The PDK used here is ASAP7 with modified .lib files: the timing, capacitance and power values were changed, while the .lef, .gds and wire RC files are unchanged. All results below are for the modified .lib, and differ from what the original PDK gives.

--- src/rtl/round_sequencer.sv ---
// Whack-a-mole round controller: requests a target, times the response window, scores hits and misses.
// sel_req is a registered-state decode one cycle after start/DELAY; selector and user strobes are only honoured in their own states.
module round_sequencer #(
    parameter int unsigned CLOCK_FREQ        = 50_000,
    parameter int unsigned INIT_INTERVAL_SEC = 6,
    parameter int unsigned DESC_INTERVAL_SEC = 2,
    parameter int unsigned MIN_INTERVAL_SEC  = 1,
    parameter int unsigned NEXT_DELAY_CYCLES = 5000,
    parameter int unsigned PTS_MULT          = 1,
    parameter int unsigned MAX_MISSES        = 3
) (
    input  logic        clk,
    input  logic        rst,
    input  logic        start_game,
    output logic        sel_req,
    input  logic        sel_valid,
    input  logic [3:0]  sel_number,
    input  logic        user_valid,
    input  logic [3:0]  user_number,
    output logic [3:0]  target_number,
    output logic        target_valid,
    output logic [31:0] pts_counter,
    output logic [3:0]  miss_count,
    output logic [31:0] interval_cycles,
    output logic        game_over
);

    localparam logic [31:0] INIT_CYC  = 32'(INIT_INTERVAL_SEC * CLOCK_FREQ);
    localparam logic [31:0] DESC_CYC  = 32'(DESC_INTERVAL_SEC * CLOCK_FREQ);
    localparam logic [31:0] MIN_CYC   = 32'(MIN_INTERVAL_SEC * CLOCK_FREQ);
    localparam logic [31:0] DELAY_CYC = 32'(NEXT_DELAY_CYCLES);
    localparam logic [31:0] PTS_INC   = 32'(PTS_MULT);
    localparam logic [3:0]  MAX_MISS  = 4'(MAX_MISSES);
    // Threshold kept 33 bits wide so DESC+MIN cannot wrap.
    localparam logic [32:0] SHRINK_OK = {1'b0, DESC_CYC} + {1'b0, MIN_CYC};

    typedef enum logic [2:0] {
        S_IDLE, S_REQ, S_WAIT_SEL, S_ACTIVE, S_HIT, S_MISS, S_DELAY, S_OVER
    } state_t;

    state_t      state_q, state_d;
    logic [3:0]  target_q, target_d;
    logic [31:0] pts_q, pts_d;
    logic [3:0]  miss_q, miss_d;
    logic [31:0] interval_q, interval_d;
    logic [31:0] count_q, count_d;
    logic [31:0] delay_q, delay_d;

    always_comb begin
        state_d    = state_q;
        target_d   = target_q;
        pts_d      = pts_q;
        miss_d     = miss_q;
        interval_d = interval_q;
        count_d    = count_q;
        delay_d    = delay_q;
        case (state_q)
            S_IDLE, S_OVER: begin
                if (start_game) begin
                    pts_d      = '0;
                    miss_d     = '0;
                    interval_d = INIT_CYC;
                    state_d    = S_REQ;
                end
            end
            S_REQ: state_d = S_WAIT_SEL;
            S_WAIT_SEL: begin
                if (sel_valid) begin
                    target_d = sel_number;
                    count_d  = interval_q;
                    state_d  = S_ACTIVE;
                end
            end
            S_ACTIVE: begin
                if (user_valid && (user_number == target_q)) begin
                    state_d = S_HIT;
                end else if (user_valid || (count_q == 32'd1)) begin
                    state_d = S_MISS;
                end else begin
                    count_d = count_q - 32'd1;
                end
            end
            S_HIT: begin
                pts_d      = pts_q + PTS_INC;
                interval_d = ({1'b0, interval_q} >= SHRINK_OK) ? (interval_q - DESC_CYC) : MIN_CYC;
                delay_d    = DELAY_CYC;
                state_d    = S_DELAY;
            end
            S_MISS: begin
                miss_d = miss_q + 4'd1;
                if (miss_d == MAX_MISS) begin
                    state_d = S_OVER;
                end else begin
                    delay_d = DELAY_CYC;
                    state_d = S_DELAY;
                end
            end
            S_DELAY: begin
                if (delay_q <= 32'd1) begin
                    state_d = S_REQ;
                end else begin
                    delay_d = delay_q - 32'd1;
                end
            end
            default: state_d = S_IDLE;
        endcase
    end

    always_ff @(posedge clk) begin
        if (rst) begin
            state_q    <= S_IDLE;
            target_q   <= '0;
            pts_q      <= '0;
            miss_q     <= '0;
            interval_q <= INIT_CYC;
            count_q    <= '0;
            delay_q    <= '0;
        end else begin
            state_q    <= state_d;
            target_q   <= target_d;
            pts_q      <= pts_d;
            miss_q     <= miss_d;
            interval_q <= interval_d;
            count_q    <= count_d;
            delay_q    <= delay_d;
        end
    end

    assign sel_req         = (state_q == S_REQ);
    assign target_valid    = (state_q == S_ACTIVE);
    assign game_over       = (state_q == S_OVER);
    assign target_number   = target_q;
    assign pts_counter     = pts_q;
    assign miss_count      = miss_q;
    assign interval_cycles = interval_q;

endmodule

--- config.mk ---
export PLATFORM = asap7
export DESIGN_NAME = round_sequencer
export DESIGN_NICKNAME = d
export VERILOG_FILES = /design/src/rtl/round_sequencer.sv
export SDC_FILE = /design/constraint.sdc
export NUM_CORES = 1
export LEC_CHECK = 0
export ABC_AREA = 1
export BUFFER_PORTS_ARGS = -buffer_cell BUFx2_ASAP7_75t_R
export CAP_MARGIN = 20
export CORE_MARGIN = 1
export CORE_UTILIZATION = 40
export CORNER = TC
export CTS_CLUSTER_DIAMETER = 15
export DETAILED_ROUTE_END_ITERATION = 8
export PLACE_DENSITY_LB_ADDON = 0.05
export RECOVER_POWER = 50
export SLEW_MARGIN = 40
export SYNTH_ARGS = -nofsm -noshare
export SYNTH_HDL_FRONTEND = slang
export SYNTH_SLANG_ARGS = --single-unit
export TC_NLDM_LIB_FILES = /design/modified/asap7sc7p5t_AO_RVT_TT_nldm_211120.lib /design/modified/asap7sc7p5t_INVBUF_RVT_TT_nldm_220122.lib /design/modified/asap7sc7p5t_OA_RVT_TT_nldm_211120.lib /design/modified/asap7sc7p5t_SIMPLE_RVT_TT_nldm_211120.lib /design/modified/asap7sc7p5t_SEQ_RVT_TT_nldm_220123.lib
--- constraint.sdc ---
# times in ps, capacitances in fF
create_clock -name clk -period 269 [get_ports clk]
set_input_delay 26.9 -clock clk [delete_from_list [all_inputs] [get_ports clk]]
set_output_delay 26.9 -clock clk [all_outputs]
set_load 1 [all_outputs]
--- asap7_excerpts/config.mk ---
# From asap7/config.mk (excerpt)
# A value set with ?= is a default, which the design's own settings replace.
export DONT_USE_CELLS          = *x1p*_ASAP7* *xp*_ASAP7*
export DONT_USE_CELLS          += SDF* ICG*
export PLACE_DENSITY ?= 0.60
export MIN_ROUTING_LAYER       ?= M2
export MIN_CLK_ROUTING_LAYER   ?= M4
export MAX_ROUTING_LAYER       ?= M7
--- asap7_excerpts/tech.lef ---
# From asap7/lef/asap7_tech_1x_201209.lef (excerpt)
LAYER M2
  TYPE ROUTING ;
  DIRECTION HORIZONTAL ;
  WIDTH 0.018 ;
  PITCH 0.045 0.036 ;
END M2
LAYER M3
  TYPE ROUTING ;
  DIRECTION VERTICAL ;
  PITCH 0.036 ;
  WIDTH 0.018 ;
END M3
LAYER M4
  TYPE ROUTING ;
  DIRECTION HORIZONTAL ;
  PITCH 0.048 ;
  WIDTH 0.024 ;
END M4
LAYER M5
  TYPE ROUTING ;
  DIRECTION VERTICAL ;
  PITCH 0.048 ;
  WIDTH 0.024 ;
END M5
LAYER M6
  TYPE ROUTING ;
  DIRECTION HORIZONTAL ;
  PITCH 0.064 ;
  WIDTH 0.032 ;
END M6
LAYER M7
  TYPE ROUTING ;
  DIRECTION VERTICAL ;
  PITCH 0.064 ;
  WIDTH 0.032 ;
  TYPE ROUTING ;
  DIRECTION VERTICAL ;
END M7
# From asap7/lef/asap7sc7p5t_28_R_1x_220121a.lef (excerpt)
SITE asap7sc7p5t
  CLASS CORE ;
  SIZE 0.054 BY 0.270 ;
END asap7sc7p5t
--- asap7_excerpts/setRC.tcl ---
# From asap7/setRC.tcl (excerpt)
# kohm/um and fF/um, for estimates until the routed wires are extracted.
set_layer_rc -layer M2 -resistance 4.62311E-02 -capacitance 1.84542E-01
set_layer_rc -layer M3 -resistance 3.63251E-02 -capacitance 1.53955E-01
set_layer_rc -layer M4 -resistance 2.03083E-02 -capacitance 1.89434E-01
set_layer_rc -layer M5 -resistance 1.93005E-02 -capacitance 1.71593E-01
set_layer_rc -layer M6 -resistance 1.18619E-02 -capacitance 1.76146E-01
set_layer_rc -layer M7 -resistance 1.25311E-02 -capacitance 1.47030E-01
set_wire_rc -signal -resistance 3.23151E-02 -capacitance 1.73323E-01
set_wire_rc -clock -resistance 5.13971E-02 -capacitance 1.44549E-01
--- asap7_excerpts/modified/cells.lib ---
/* Modified .lib (not the original ASAP7 values) */
/* An excerpt, not the whole library; the values are the modified ones that the flow read. It holds,
   for a selection of cell families, the type with the most total area after synthesis of run 1.
   Some cells of the worst setup path after layout of run 1 are included. Delay tables are given for
   some arcs of that path, cut to the rows and columns near its slews and loads. The other tables
   are samples, cut to their first index points. All files have the units and conditions of the
   first. Everything else is left out. */
/* /design/modified/asap7sc7p5t_AO_RVT_TT_nldm_211120.lib (modified) */
library (asap7sc7p5t_AO_RVT_TT_nldm_211120) {
  delay_model : table_lookup;
  capacitive_load_unit (1,ff);
  leakage_power_unit : "1pW";
  time_unit : "1ps";
  voltage_unit : "1V";
  nom_voltage : 0.7;
  lu_table_template (delay_template_7x7_x1) {
    variable_1 : input_net_transition;
    variable_2 : total_output_net_capacitance;
  }
  cell (AOI21x1_ASAP7_75t_R) {
    area : 0.11664;
    leakage_power () {
      value : 66.0187;
    }
    pin (Y) {
      direction : output;
      function : "(!A1 * !B) + (!A2 * !B)";
      timing () {
        related_pin : "A1";
        timing_sense : negative_unate;
        timing_type : combinational;
        cell_rise (delay_template_7x7_x1) {
          index_1 ("5, 10, 20");
          index_2 ("0.36, 0.72");
          values ( \
            "9.29311, 11.031", \
            "10.7116, 12.4331", \
            "12.8281, 14.9004" \
          );
        }
      }
    }
    pin (A1) {
      direction : input;
      capacitance : 0.81214;
      rise_capacitance : 0.802146;
      fall_capacitance : 0.81214;
    }
    pin (A2) {
      direction : input;
      capacitance : 0.703201;
      rise_capacitance : 0.703201;
      fall_capacitance : 0.702599;
    }
    pin (B) {
      direction : input;
      capacitance : 0.82809;
      rise_capacitance : 0.82809;
      fall_capacitance : 0.826652;
    }
  }
}
/* /design/modified/asap7sc7p5t_INVBUF_RVT_TT_nldm_220122.lib (modified) */
library (asap7sc7p5t_INVBUF_RVT_TT_nldm_211120) {
  lu_table_template (delay_template_7x7_x1) {
    variable_1 : input_net_transition;
    variable_2 : total_output_net_capacitance;
  }
  cell (BUFx2_ASAP7_75t_R) {
    area : 0.0729;
    leakage_power () {
      value : 96.8625;
    }
    pin (Y) {
      direction : output;
      function : "A";
      timing () {
        related_pin : "A";
        timing_sense : positive_unate;
        timing_type : combinational;
        cell_rise (delay_template_7x7_x1) {
          index_1 ("5, 10");
          index_2 ("1.44, 2.88");
          values ( \
            "15.0824, 18.0353", \
            "16.6656, 19.5565" \
          );
        }
      }
    }
    pin (A) {
      direction : input;
      capacitance : 0.577021;
      rise_capacitance : 0.577021;
      fall_capacitance : 0.576968;
    }
  }
  cell (INVx1_ASAP7_75t_R) {
    area : 0.04374;
    leakage_power () {
      value : 40.927;
    }
    pin (Y) {
      direction : output;
      function : "!A";
      timing () {
        related_pin : "A";
        timing_sense : negative_unate;
        timing_type : combinational;
        cell_rise (delay_template_7x7_x1) {
          index_1 ("5, 10, 20");
          index_2 ("0.72, 1.44, 2.88");
          values ( \
            "4.97315, 7.0857, 11.2144", \
            "6.26354, 8.36345, 12.4653", \
            "8.3471, 10.9934, 15.2385" \
          );
        }
      }
    }
    pin (A) {
      direction : input;
      capacitance : 0.495942;
      rise_capacitance : 0.495942;
      fall_capacitance : 0.495718;
    }
  }
}
/* /design/modified/asap7sc7p5t_OA_RVT_TT_nldm_211120.lib (modified) */
library (asap7sc7p5t_OA_RVT_TT_nldm_211120) {
  lu_table_template (delay_template_7x7_x1) {
    variable_1 : input_net_transition;
    variable_2 : total_output_net_capacitance;
  }
  power_lut_template (power_template_7x7_x1) {
    variable_1 : input_transition_time;
    variable_2 : total_output_net_capacitance;
  }
  cell (OAI21x1_ASAP7_75t_R) {
    area : 0.11664;
    leakage_power () {
      value : 88.2536;
    }
    pin (Y) {
      direction : output;
      function : "(!A1 * !A2) + (!B)";
      timing () {
        related_pin : "A2";
        timing_sense : negative_unate;
        timing_type : combinational;
        cell_fall (delay_template_7x7_x1) {
          index_1 ("10, 20, 40");
          index_2 ("0.72, 1.44");
          values ( \
            "6.31376, 7.76795", \
            "7.67218, 9.31369", \
            "9.70285, 11.6858" \
          );
        }
      }
      internal_power () {
        related_pin : "B";
        when : "(!A1 * A2)";
        rise_power (power_template_7x7_x1) {
          index_1 ("5, 10");
          index_2 ("0.72, 1.44, 2.88");
          values ( \
            "0.394419, 0.398655, 0.405462", \
            "0.38293, 0.390602, 0.393391" \
          );
        }
      }
    }
    pin (A1) {
      direction : input;
      capacitance : 1.09015;
      rise_capacitance : 1.09015;
      fall_capacitance : 1.07511;
    }
    pin (A2) {
      direction : input;
      capacitance : 0.933447;
      rise_capacitance : 0.933447;
      fall_capacitance : 0.933374;
    }
    pin (B) {
      direction : input;
      capacitance : 1.22568;
      rise_capacitance : 1.22358;
      fall_capacitance : 1.22568;
    }
  }
}
/* /design/modified/asap7sc7p5t_SIMPLE_RVT_TT_nldm_211120.lib (modified) */
library (asap7sc7p5t_SIMPLE_RVT_TT_nldm_211120) {
  lu_table_template (delay_template_7x7_x1) {
    variable_1 : input_net_transition;
    variable_2 : total_output_net_capacitance;
  }
  power_lut_template (power_template_7x7_x1) {
    variable_1 : input_transition_time;
    variable_2 : total_output_net_capacitance;
  }
  cell (AND3x1_ASAP7_75t_R) {
    area : 0.08748;
    leakage_power () {
      value : 51.3876;
    }
    pin (Y) {
      direction : output;
      function : "(A * B * C)";
      timing () {
        related_pin : "A";
        timing_sense : positive_unate;
        timing_type : combinational;
        cell_rise (delay_template_7x7_x1) {
          index_1 ("5, 10");
          index_2 ("0.72, 1.44, 2.88");
          values ( \
            "25.6267, 30.0522, 37.6204", \
            "27.1428, 31.6236, 39.1049" \
          );
        }
      }
    }
    pin (A) {
      direction : input;
      capacitance : 0.524882;
      rise_capacitance : 0.524301;
      fall_capacitance : 0.524882;
    }
    pin (B) {
      direction : input;
      capacitance : 0.492183;
      rise_capacitance : 0.492183;
      fall_capacitance : 0.48158;
    }
    pin (C) {
      direction : input;
      capacitance : 0.491538;
      rise_capacitance : 0.491538;
      fall_capacitance : 0.479957;
    }
  }
  cell (NAND2x1_ASAP7_75t_R) {
    area : 0.08748;
    leakage_power () {
      value : 72.076;
    }
    pin (Y) {
      direction : output;
      function : "(!A) + (!B)";
    }
    pin (A) {
      direction : input;
      capacitance : 0.851557;
      rise_capacitance : 0.851557;
      fall_capacitance : 0.820415;
    }
    pin (B) {
      direction : input;
      capacitance : 0.851685;
      rise_capacitance : 0.850405;
      fall_capacitance : 0.851685;
    }
  }
  cell (NAND2x2_ASAP7_75t_R) {
    area : 0.1458;
    pin (Y) {
      direction : output;
      function : "(!A) + (!B)";
      timing () {
        related_pin : "B";
        timing_sense : negative_unate;
        timing_type : combinational;
        cell_rise (delay_template_7x7_x1) {
          index_1 ("20, 40");
          index_2 ("5.76, 11.52");
          values ( \
            "24.6255, 37.0959", \
            "32.4887, 45.3727" \
          );
        }
      }
    }
    pin (A) {
      direction : input;
      capacitance : 1.65296;
      rise_capacitance : 1.65296;
      fall_capacitance : 1.58888;
    }
    pin (B) {
      direction : input;
      capacitance : 1.75399;
      rise_capacitance : 1.7528;
      fall_capacitance : 1.75399;
    }
  }
  cell (NOR2x1_ASAP7_75t_R) {
    area : 0.08748;
    leakage_power () {
      value : 46.7758;
    }
    pin (Y) {
      direction : output;
      function : "(!A * !B)";
      timing () {
        related_pin : "B";
        timing_sense : negative_unate;
        timing_type : combinational;
        cell_fall (delay_template_7x7_x1) {
          index_1 ("10, 20, 40, 80, 160");
          index_2 ("0.72, 1.44, 2.88, 5.76");
          values ( \
            "7.70176, 9.81044, 13.9781, 21.9119", \
            "9.92979, 12.609, 16.8869, 24.9041", \
            "12.9866, 16.6382, 22.2737, 30.9347", \
            "17.1601, 22.0664, 29.8387, 41.3972", \
            "22.9289, 29.6237, 40.1979, 56.1769" \
          );
        }
      }
      internal_power () {
        related_pin : "B";
        rise_power (power_template_7x7_x1) {
          index_1 ("5, 10");
          index_2 ("0.72, 1.44");
          values ( \
            "0.260012, 0.265108", \
            "0.251769, 0.25961" \
          );
        }
      }
    }
    pin (A) {
      direction : input;
      capacitance : 0.901224;
      rise_capacitance : 0.867369;
      fall_capacitance : 0.901224;
    }
    pin (B) {
      direction : input;
      capacitance : 0.915462;
      rise_capacitance : 0.915462;
      fall_capacitance : 0.913239;
    }
  }
  cell (OR2x2_ASAP7_75t_R) {
    area : 0.08748;
    pin (Y) {
      direction : output;
      function : "(A) + (B)";
      timing () {
        related_pin : "B";
        timing_sense : positive_unate;
        timing_type : combinational;
        cell_rise (delay_template_7x7_x1) {
          index_1 ("20, 40");
          index_2 ("1.44, 2.88");
          values ( \
            "21.5564, 24.72", \
            "26.7965, 30.0277" \
          );
        }
      }
    }
    pin (A) {
      direction : input;
      capacitance : 0.374971;
      rise_capacitance : 0.366639;
      fall_capacitance : 0.374971;
    }
    pin (B) {
      direction : input;
      capacitance : 0.385365;
      rise_capacitance : 0.385365;
      fall_capacitance : 0.384474;
    }
  }
  cell (OR3x1_ASAP7_75t_R) {
    area : 0.08748;
    leakage_power () {
      value : 47.4175;
    }
    pin (Y) {
      direction : output;
      function : "(A) + (B) + (C)";
    }
    pin (A) {
      direction : input;
      capacitance : 0.437717;
      rise_capacitance : 0.437717;
      fall_capacitance : 0.436165;
    }
    pin (B) {
      direction : input;
      capacitance : 0.409266;
      rise_capacitance : 0.40089;
      fall_capacitance : 0.409266;
    }
    pin (C) {
      direction : input;
      capacitance : 0.409478;
      rise_capacitance : 0.40032;
      fall_capacitance : 0.409478;
    }
  }
  cell (TIELOx1_ASAP7_75t_R) {
    area : 0.04374;
    leakage_power () {
      value : 1.14236;
    }
    pin (L) {
      direction : output;
      function : "0";
    }
  }
  cell (XOR2x2_ASAP7_75t_R) {
    area : 0.16038;
    leakage_power () {
      value : 169.899;
    }
    pin (Y) {
      direction : output;
      function : "(A * !B) + (!A * B)";
      timing () {
        related_pin : "A";
        timing_sense : positive_unate;
        timing_type : combinational;
        when : "!B";
        cell_rise (delay_template_7x7_x1) {
          index_1 ("5, 10, 20");
          index_2 ("1.44, 2.88");
          values ( \
            "21.7255, 25.41", \
            "22.8632, 26.5452", \
            "24.9727, 28.6376" \
          );
        }
      }
    }
    pin (A) {
      direction : input;
      capacitance : 0.782711;
      rise_capacitance : 0.713275;
      fall_capacitance : 0.782711;
    }
    pin (B) {
      direction : input;
      capacitance : 0.826226;
      rise_capacitance : 0.826226;
      fall_capacitance : 0.819686;
    }
  }
}
/* /design/modified/asap7sc7p5t_SEQ_RVT_TT_nldm_220123.lib (modified) */
library (asap7sc7p5t_SEQ_RVT_TT_nldm_220123) {
  lu_table_template (delay_template_7x7) {
    variable_1 : input_net_transition;
    variable_2 : total_output_net_capacitance;
  }
  power_lut_template (passive_power_template_7x1) {
    variable_1 : input_transition_time;
  }
  cell (DFFHQNx1_ASAP7_75t_R) {
    area : 0.2916;
    leakage_power () {
      value : 160.816;
    }
    pin (QN) {
      direction : output;
      function : "IQN";
      timing () {
        related_pin : "CLK";
        timing_sense : non_unate;
        timing_type : rising_edge;
        cell_rise (delay_template_7x7) {
          index_1 ("10, 20");
          index_2 ("2.88, 5.76");
          values ( \
            "39.3138, 47.8295", \
            "41.3994, 49.9158" \
          );
        }
      }
    }
    pin (CLK) {
      direction : input;
      capacitance : 0.403526;
      rise_capacitance : 0.403297;
      fall_capacitance : 0.403526;
      internal_power () {
        when : "(!D * !QN)";
        fall_power (passive_power_template_7x1) {
          index_1 ("5, 10, 20");
          values ( \
            "0.631221, 0.627446, 0.620957" \
          );
        }
      }
    }
    pin (D) {
      direction : input;
      capacitance : 0.474999;
      rise_capacitance : 0.474999;
      fall_capacitance : 0.47235;
    }
    ff (IQN,IQNN) {
      clocked_on : "CLK";
      next_state : "!D";
    }
  }
}
(results with the modified .lib)
==> Use of the excerpt's cells after synthesis of run 1 <==
{ "synth_cells_by_type": {"columns": ["cell", "count", "total_area_um2"], "rows": [
  ["DFFHQNx1", 135, 39.366],
  ["NOR2x1", 210, 18.371],
  ["OAI21x1", 145, 16.913],
  ["INVx1", 281, 12.291],
  ["NAND2x1", 118, 10.323],
  ["XOR2x2", 28, 4.491],
  ["AOI21x1", 37, 4.316],
  ["NAND2x2", 27, 3.937],
  ["BUFx2", 28, 2.041],
  ["AND3x1", 23, 2.012],
  ["OR3x1", 15, 1.312],
  ["OR2x2", 10, 0.875],
  ["TIELOx1", 1, 0.044],
  ["types not in the excerpt (29)", 308, 36.552],
  ["all cells", 1366, 152.842]
]} }

==> Slew, load and delay along the final worst setup path of run 1 <==
Extracted parasitics: loads include the wires, and delays are computed at the effective capacitance, not at the whole load.
{ "layout_launch": {"path_kind": "reg-to-reg", "launch_clock_arrival_ps": 75.5} }
{ "layout_path_arcs": {"columns": ["cell", "pins", "edge_in_out", "input_wire_delay_ps", "in_slew_ps", "load_fF", "cell_delay_ps", "out_arrival_ps"], "rows": [
  ["DFFHQNx1", "CLK to QN", "rise to rise", 0.0, 12.3, 3.38, 41.1, 116.6],
  ["NOR2x1", "B to Y", "rise to fall", 0.3, 27.0, 1.63, 14.6, 131.6],
  ["INVx1", "A to Y", "fall to rise", 0.1, 16.5, 2.42, 12.9, 144.5],
  ["NOR2x2", "B to Y", "rise to fall", 0.2, 18.3, 2.00, 10.6, 155.3],
  ["NAND2x1", "B to Y", "fall to rise", 0.2, 13.9, 4.17, 27.3, 182.7],
  ["NOR2x1", "B to Y", "rise to fall", 1.0, 48.0, 2.70, 22.9, 206.6],
  ["NAND2x2", "B to Y", "fall to rise", 0.2, 25.3, 9.52, 34.2, 241.1],
  ["NOR2x2", "B to Y", "rise to fall", 1.4, 55.0, 5.34, 24.0, 266.4],
  ["NAND3x2", "A to Y", "fall to rise", 0.7, 27.5, 3.19, 22.9, 290.0],
  ["OR2x2", "B to Y", "rise to rise", 0.3, 32.0, 2.46, 26.9, 317.3],
  ["OAI21x1", "A2 to Y", "rise to fall", 0.1, 16.4, 0.62, 6.9, 324.3]
]} }
{ "layout_path_end": {"t_arrival_ps": 324.4, "required_time_ps": 339.1, "path_slack_ps": 14.7} }

(results with the modified .lib)
==> results.toml, run 1 <==
[outcome]
run_status = "complete, no violations"

[synth]
synth_warnings = 1
syn_std_cell_area_um2 = 153
synth.lib_cells_used.distinct = 42
post_synth_inst_count = 1366
synth_flop_cell = "DFFHQNx1_ASAP7_75t_R"
yosys_register_bits = 135
synth_area_per_cell_um2 = 0.112
ys_async_sr_fraction_pct = 0
post_synthesis_sequential_area_ratio_pct = 25.8

[worst_setup_path]
worst-setup-path-type = "flop to flop"
cp_data_required_time_ps = 339
critical_path.reg2reg.startpoint = "pts_counter[1]"
worst_setup_path_start_kind = "flop"
critical_path_peak_fanout = 8
startpoint = "pts_counter[1]"
cp_data_arrival_time_ps = 324
crit_path_end_kind = "flop"

[floorplanning]
die_y_extent_um = 21.5
floorplan.io_pins = 88
start_util_pct = 40.3
core_area_um2 = 379
dieWidth_um = 21.5
fp.dieArea_um2 = 464
floorplan.rows = 72

[grt]
globalRouteOverflowTotal = 0
first_pass_grt_wire_length_um = 5000
grt_start_max_net_pins = 41
track_usage_pct = 8.50
number_of_global_route_vias_before_repair = 9858

[clock_network]
cts_setup_buffers = 0
clk_pin_slew_ps = 13
clock_latency_on_the_worst_skew_pair_ps = 77
cts-htree-levels = 4
cts_tree = "built"
cts.root.buffer_cell = "BUFx4_ASAP7_75t_R"
cts_num_sinks = 135
numCtsBuffers = 17
clk_path_buf_depth = 2

[finish]
layout.cells.most_common_list = "INVx1_ASAP7_75t_R, NOR2x1_ASAP7_75t_R, OAI21x1_ASAP7_75t_R"
num_antenna_cells = 0
final_core_utilization_pct = 44.0
nets = 1474
syn2layout_area_growth_pct = 9.05
fillerInstances = 2096
final_layout_size_suffix_gt1_share_pct = 24.9
stdcell_area_um2 = 167
mostFrequentLayoutCell = "INVx1_ASAP7_75t_R"

[sta]
final_critical_path_setup_slack_ps = 14.7
final.setup_skew_ps = 5.39
tightest_slew_ps = 94.2
hold_violations = 0
final_setup_violation_count = 0
timing_max_transition_violations_final = 0
rsz_0062_raised_after_global_routing = "false"
timing.fmax_mhz = 3930
setup_tns_ps = 0
layout_worst_path_cycle_share_pct = 94.5
layout_min_cycle_time_ps = 254
max-slew-margin-rel_pct = 70.6

[drt]
routed-via-count = 10600
ant_nets = 0
detail_route.vias_per_cell = 6.52
route.detailed.drc = 0
drt-wirelength-per-cell_um = 1.96
drtPass1Iterations = 3
drt-initial-drc-count = 130
drt-total-wl_um = 3180

[place]
post-place-ws_ps = 23.6
placement.io_buffers = 83
gpl.final_weighted_congestion = 0.542
post_dp_cell_area_um2 = 161
dpl.hpwl_um = 2440

[power_and_ir_drop]
peakVddDrop_mv = 6.08
leakage_nw = 101
power.density_cell_area_nw_per_um2 = 21900

[hold_path]
worstHoldPathType = "input pin to flop"
min-delay-start = "sel_valid"

[flow_run]
max_cap_viol_count = 0
repair_timing:
| item | 4_1_cts | 5_1_grt |
|---|---|---|
| gates resized for setup | 0 | 2 |
| hold buffers | 10 | 0 |
| endpoints found under the hold margin | 14 | 0 |
| setup endpoints to repair | 0 | 1 |
cell usage after synthesis (all sizes together), types with 11 or more instances:
master / n / area share [%]
INV: 314 / 9.4
NOR2: 225 / 13
NAND2: 145 / 9.3
OAI21: 145 / 11
DFFHQN: 135 / 26
OA21: 77 / 5.1
BUF: 48 / 3.4
NOR3: 44 / 4.8
AO21: 41 / 2.4
AOI21: 37 / 2.8
XOR2: 28 / 2.9
AND3: 24 / 1.4
OR3: 15 / 0.86
OR4: 12 / 0.80
NAND3: 11 / 1.3
OA211: 11 / 0.84
cell families after synthesis:
logic type | share of synthesized area, %
DFF | 25.8
buffers and inverters | 12.8
and+or+nand+nor | 33.6
AOI/OAI and AO/OA | 24.2
other | 0.0286
xor gates and xnor gates | 3.57
layout make-up:
class / count / area (um2) / share of cell area [%]
Clock buffer: 27 / 4.91 / 2.95
Clock inverter: 5 / 0.306 / 0.184
Inverter: 314 / 14.2 / 8.54
Multi-Input combinational cell: 868 / 93.7 / 56.2
Sequential cell: 135 / 39.4 / 23.6
Tap cell: 144 / 4.20 / 2.52
Tie cell: 4 / 0.175 / 0.105
Timing Repair Buffer: 121 / 9.75 / 5.85
final timing paths:
kind | end | slack, ps | cells past startpoint
max reg2reg | pts_counter[13] | 15 | 10
min reg2reg | miss_count[3] | 36 | 2
min | count_q[15] | 4 | 5
max | pts_counter[13] | 15 | 10
sequential cells by signal (all words and copies together), names as in the netlist:
name             cells
target_number        4
pts_counter         32
state_q              3
miss_count           4
count_q             32
interval_cycles     28
delay_q             32
power breakdown:
group	switching (mW)	internal, mW
logic	1.22	0.954
registers	0.0945	0.845
clock network	0.234	0.304
total	1.55	2.10
critical path, stage by stage (launching register included):
cell and delay [ps]:
DFFHQNx1_ASAP7_75t_R 41, NOR2x1_ASAP7_75t_R 15, INVx1_ASAP7_75t_R 13, NOR2x2_ASAP7_75t_R 11
NAND2x1_ASAP7_75t_R 27, NOR2x1_ASAP7_75t_R 23, NAND2x2_ASAP7_75t_R 34, NOR2x2_ASAP7_75t_R 24
NAND3x2_ASAP7_75t_R 23, OR2x2_ASAP7_75t_R 27, OAI21x1_ASAP7_75t_R 7
per-layer routing:
layer	up-vias	global-route usage, %	wire (um)
M7	-	0	0
M6	0	0	0
M5	0	1.67	54
M4	62	1.96	161
M3	324	16.4	1480
M2	5740	21.4	1490
M1	4426	-	-
stage by stage:
stage,hold WS (ps),std cells,total power [mW]
2_1_floorplan,34.8,1369,2.96
3_3_place_gp,35.9,1576,3.15
3_5_place_dp,35.8,1576,3.15
4_1_cts,0.194,1618,3.69
5_1_grt,0.804,1618,3.80
6_report,3.95,1618,3.65
No activity file was read; power rests on OpenSTA's default activity.
==> run 2, diff against run 1 <==
- CORE_UTILIZATION: 40 -> 49
- SLEW_MARGIN: 40 -> 20
(results with the modified .lib)
==> results.toml, run 2 (synthesis results as in run 1) <==
[clock_network]
clock_latency_on_the_worst_skew_pair_ps = 76
cts_num_sinks = 135
clk_pin_slew_ps = 13
cts_tree = "built"
numCtsBuffers = 17
clk_path_buf_depth = 2
cts.root.buffer_cell = "BUFx4_ASAP7_75t_R"
cts-htree-levels = 4

[finish]
multi_input_comb_area_um2 = 93.6
num_antenna_cells = 0
layout.cells.most_common_list = "INVx1_ASAP7_75t_R, NOR2x1_ASAP7_75t_R, OAI21x1_ASAP7_75t_R"
fillerInstances = 1788
stdcell_area_um2 = 166
final_layout_size_suffix_gt1_share_pct = 24.7
seq_area_um2 = 39.4
mostFrequentLayoutCell = "INVx1_ASAP7_75t_R"
nets = 1470
syn2layout_area_growth_pct = 8.45

[sta]
rsz_0062_raised_after_global_routing = "false"
hold_violations = 0
final_setup_violation_count = 0
final.setup_skew_ps = 4.73
setup_tns_ps = 0
timing.fmax_mhz = 3900
timing_max_transition_violations_final = 0
layout_worst_path_cycle_share_pct = 95.3
layout_min_cycle_time_ps = 256
tightest_slew_ps = 103
max-slew-margin-rel_pct = 67.7

[floorplanning]
floorplan.rows = 65
die_y_extent_um = 19.7
fp.dieArea_um2 = 387
floorplan.io_pins = 88
start_util_pct = 49.5
core_area_um2 = 309
dieWidth_um = 19.7

[place]
placement.io_buffers = 83
gpl.final_weighted_congestion = 0.553
dpl.hpwl_um = 2270
post_dp_cell_area_um2 = 160

[drt]
drt-total-wl_um = 2970
drtPass1Iterations = 3
route.detailed.drc = 0
drt-wirelength-per-cell_um = 1.86
detail_route.vias_per_cell = 6.60
drt-initial-drc-count = 100
routed-via-count = 10600
ant_nets = 0

[power_and_ir_drop]
leakage_nw = 101
power.density_cell_area_nw_per_um2 = 21800
peakVddDrop_mv = 6.48

[worst_setup_path]
cp_data_arrival_time_ps = 326
crit_path_end_kind = "flop"
critical_path_peak_fanout = 35
cp_data_required_time_ps = 339
reg2regPathDepth = 10
worst-setup-path-type = "flop to flop"
worst_setup_path_start_kind = "flop"

[grt]
number_of_global_route_vias_before_repair = 9808
grt_start_max_net_pins = 38
track_usage_pct = 9.62
first_pass_grt_wire_length_um = 4810
globalRouteOverflowTotal = 0

[hold_path]
min_delay_path_depth = 4
worstHoldPathType = "input pin to flop"

[flow_run]
max_cap_viol_count = 0

[outcome]
run_status = "complete, no violations"
[run 2: changes by cell type in the layout (fill, tap and decap cells not counted), moves of 2 or more]
cell and change:
NOR2x1_ASAP7_75t_R +2, BUFx2_ASAP7_75t_R -4, NOR2x2_ASAP7_75t_R -2, BUFx6f_ASAP7_75t_R -4, INVx1_ASAP7_75t_R -3, BUFx3_ASAP7_75t_R +2, INVx4_ASAP7_75t_R +5
[run 2: final cells by class]
| type | instances | share of cell area (%) |
|---|---|---|
| multi-input cells | 868 | 56.5 |
| flip-flops and latches | 135 | 23.7 |
| inverters | 314 | 8.59 |
| repair buffers | 117 | 5.66 |
| clock buffers | 24 | 2.70 |
| well taps | 130 | 2.29 |
| clock inverters | 8 | 0.413 |
| tie cells | 4 | 0.106 |
[run 2: power by group]
part | internal, mW | switching [mW]
Sequential | 0.844 | 0.0910
Clock | 0.288 | 0.239
Combinational | 0.949 | 1.21
Total | 2.08 | 1.54
[run 2: final timing paths]
check	from	end	slack [ps]
max	delay_q[0]	delay_q[19]	13
min	rst	pts_counter[16]	0.6
max reg2reg	delay_q[0]	delay_q[19]	13
min reg2reg	miss_count[3]	miss_count[3]	36
[run 2: repair_timing]
item	CTS	global route
pin swaps	0	1
endpoints found under the setup margin	1	1
hold endpoints to repair	4	0
hold buffers	8	0
gates resized for setup	1	0
setup buffers	0	1
[run 2: per-layer routing]
layer  track usage (%)  vias up  routed length (um)
M7                   0        -                   0
M6                   0        0                   0
M5                2.01        0                  58
M4                2.19       62                 177
M3                18.4      346                1380
M2                24.3     5730                1360
M1                   -     4417                   -
[run 2: stage by stage]
step           power (mW)  hold slack [ps]  utilization, %  std cells  setup slack [ps]
6_report             3.62            0.633            53.7       1600              12.6
5_1_grt              3.77            0.784            53.7       1600              3.61
2_1_floorplan        2.96             34.8               -       1369              52.3
4_1_cts              3.66            0.277            53.8       1599              1.38
3_5_place_dp         3.13             36.3            51.9       1559              19.5
3_3_place_gp         3.12             36.0            51.9       1559              23.5
[run 2: worst max-delay path: stages, from the launching register on]
cell	delay [ps]
DFFHQNx1_ASAP7_75t_R	44
NAND2x2_ASAP7_75t_R	26
NOR2x2_ASAP7_75t_R	21
OAI21x1_ASAP7_75t_R	13
NOR2x1_ASAP7_75t_R	10
NAND2x1_ASAP7_75t_R	20
OAI21x1_ASAP7_75t_R	13
BUFx10_ASAP7_75t_R	28
NAND2x1_ASAP7_75t_R	27
OAI21x1_ASAP7_75t_R	9
AND2x2_ASAP7_75t_R	22
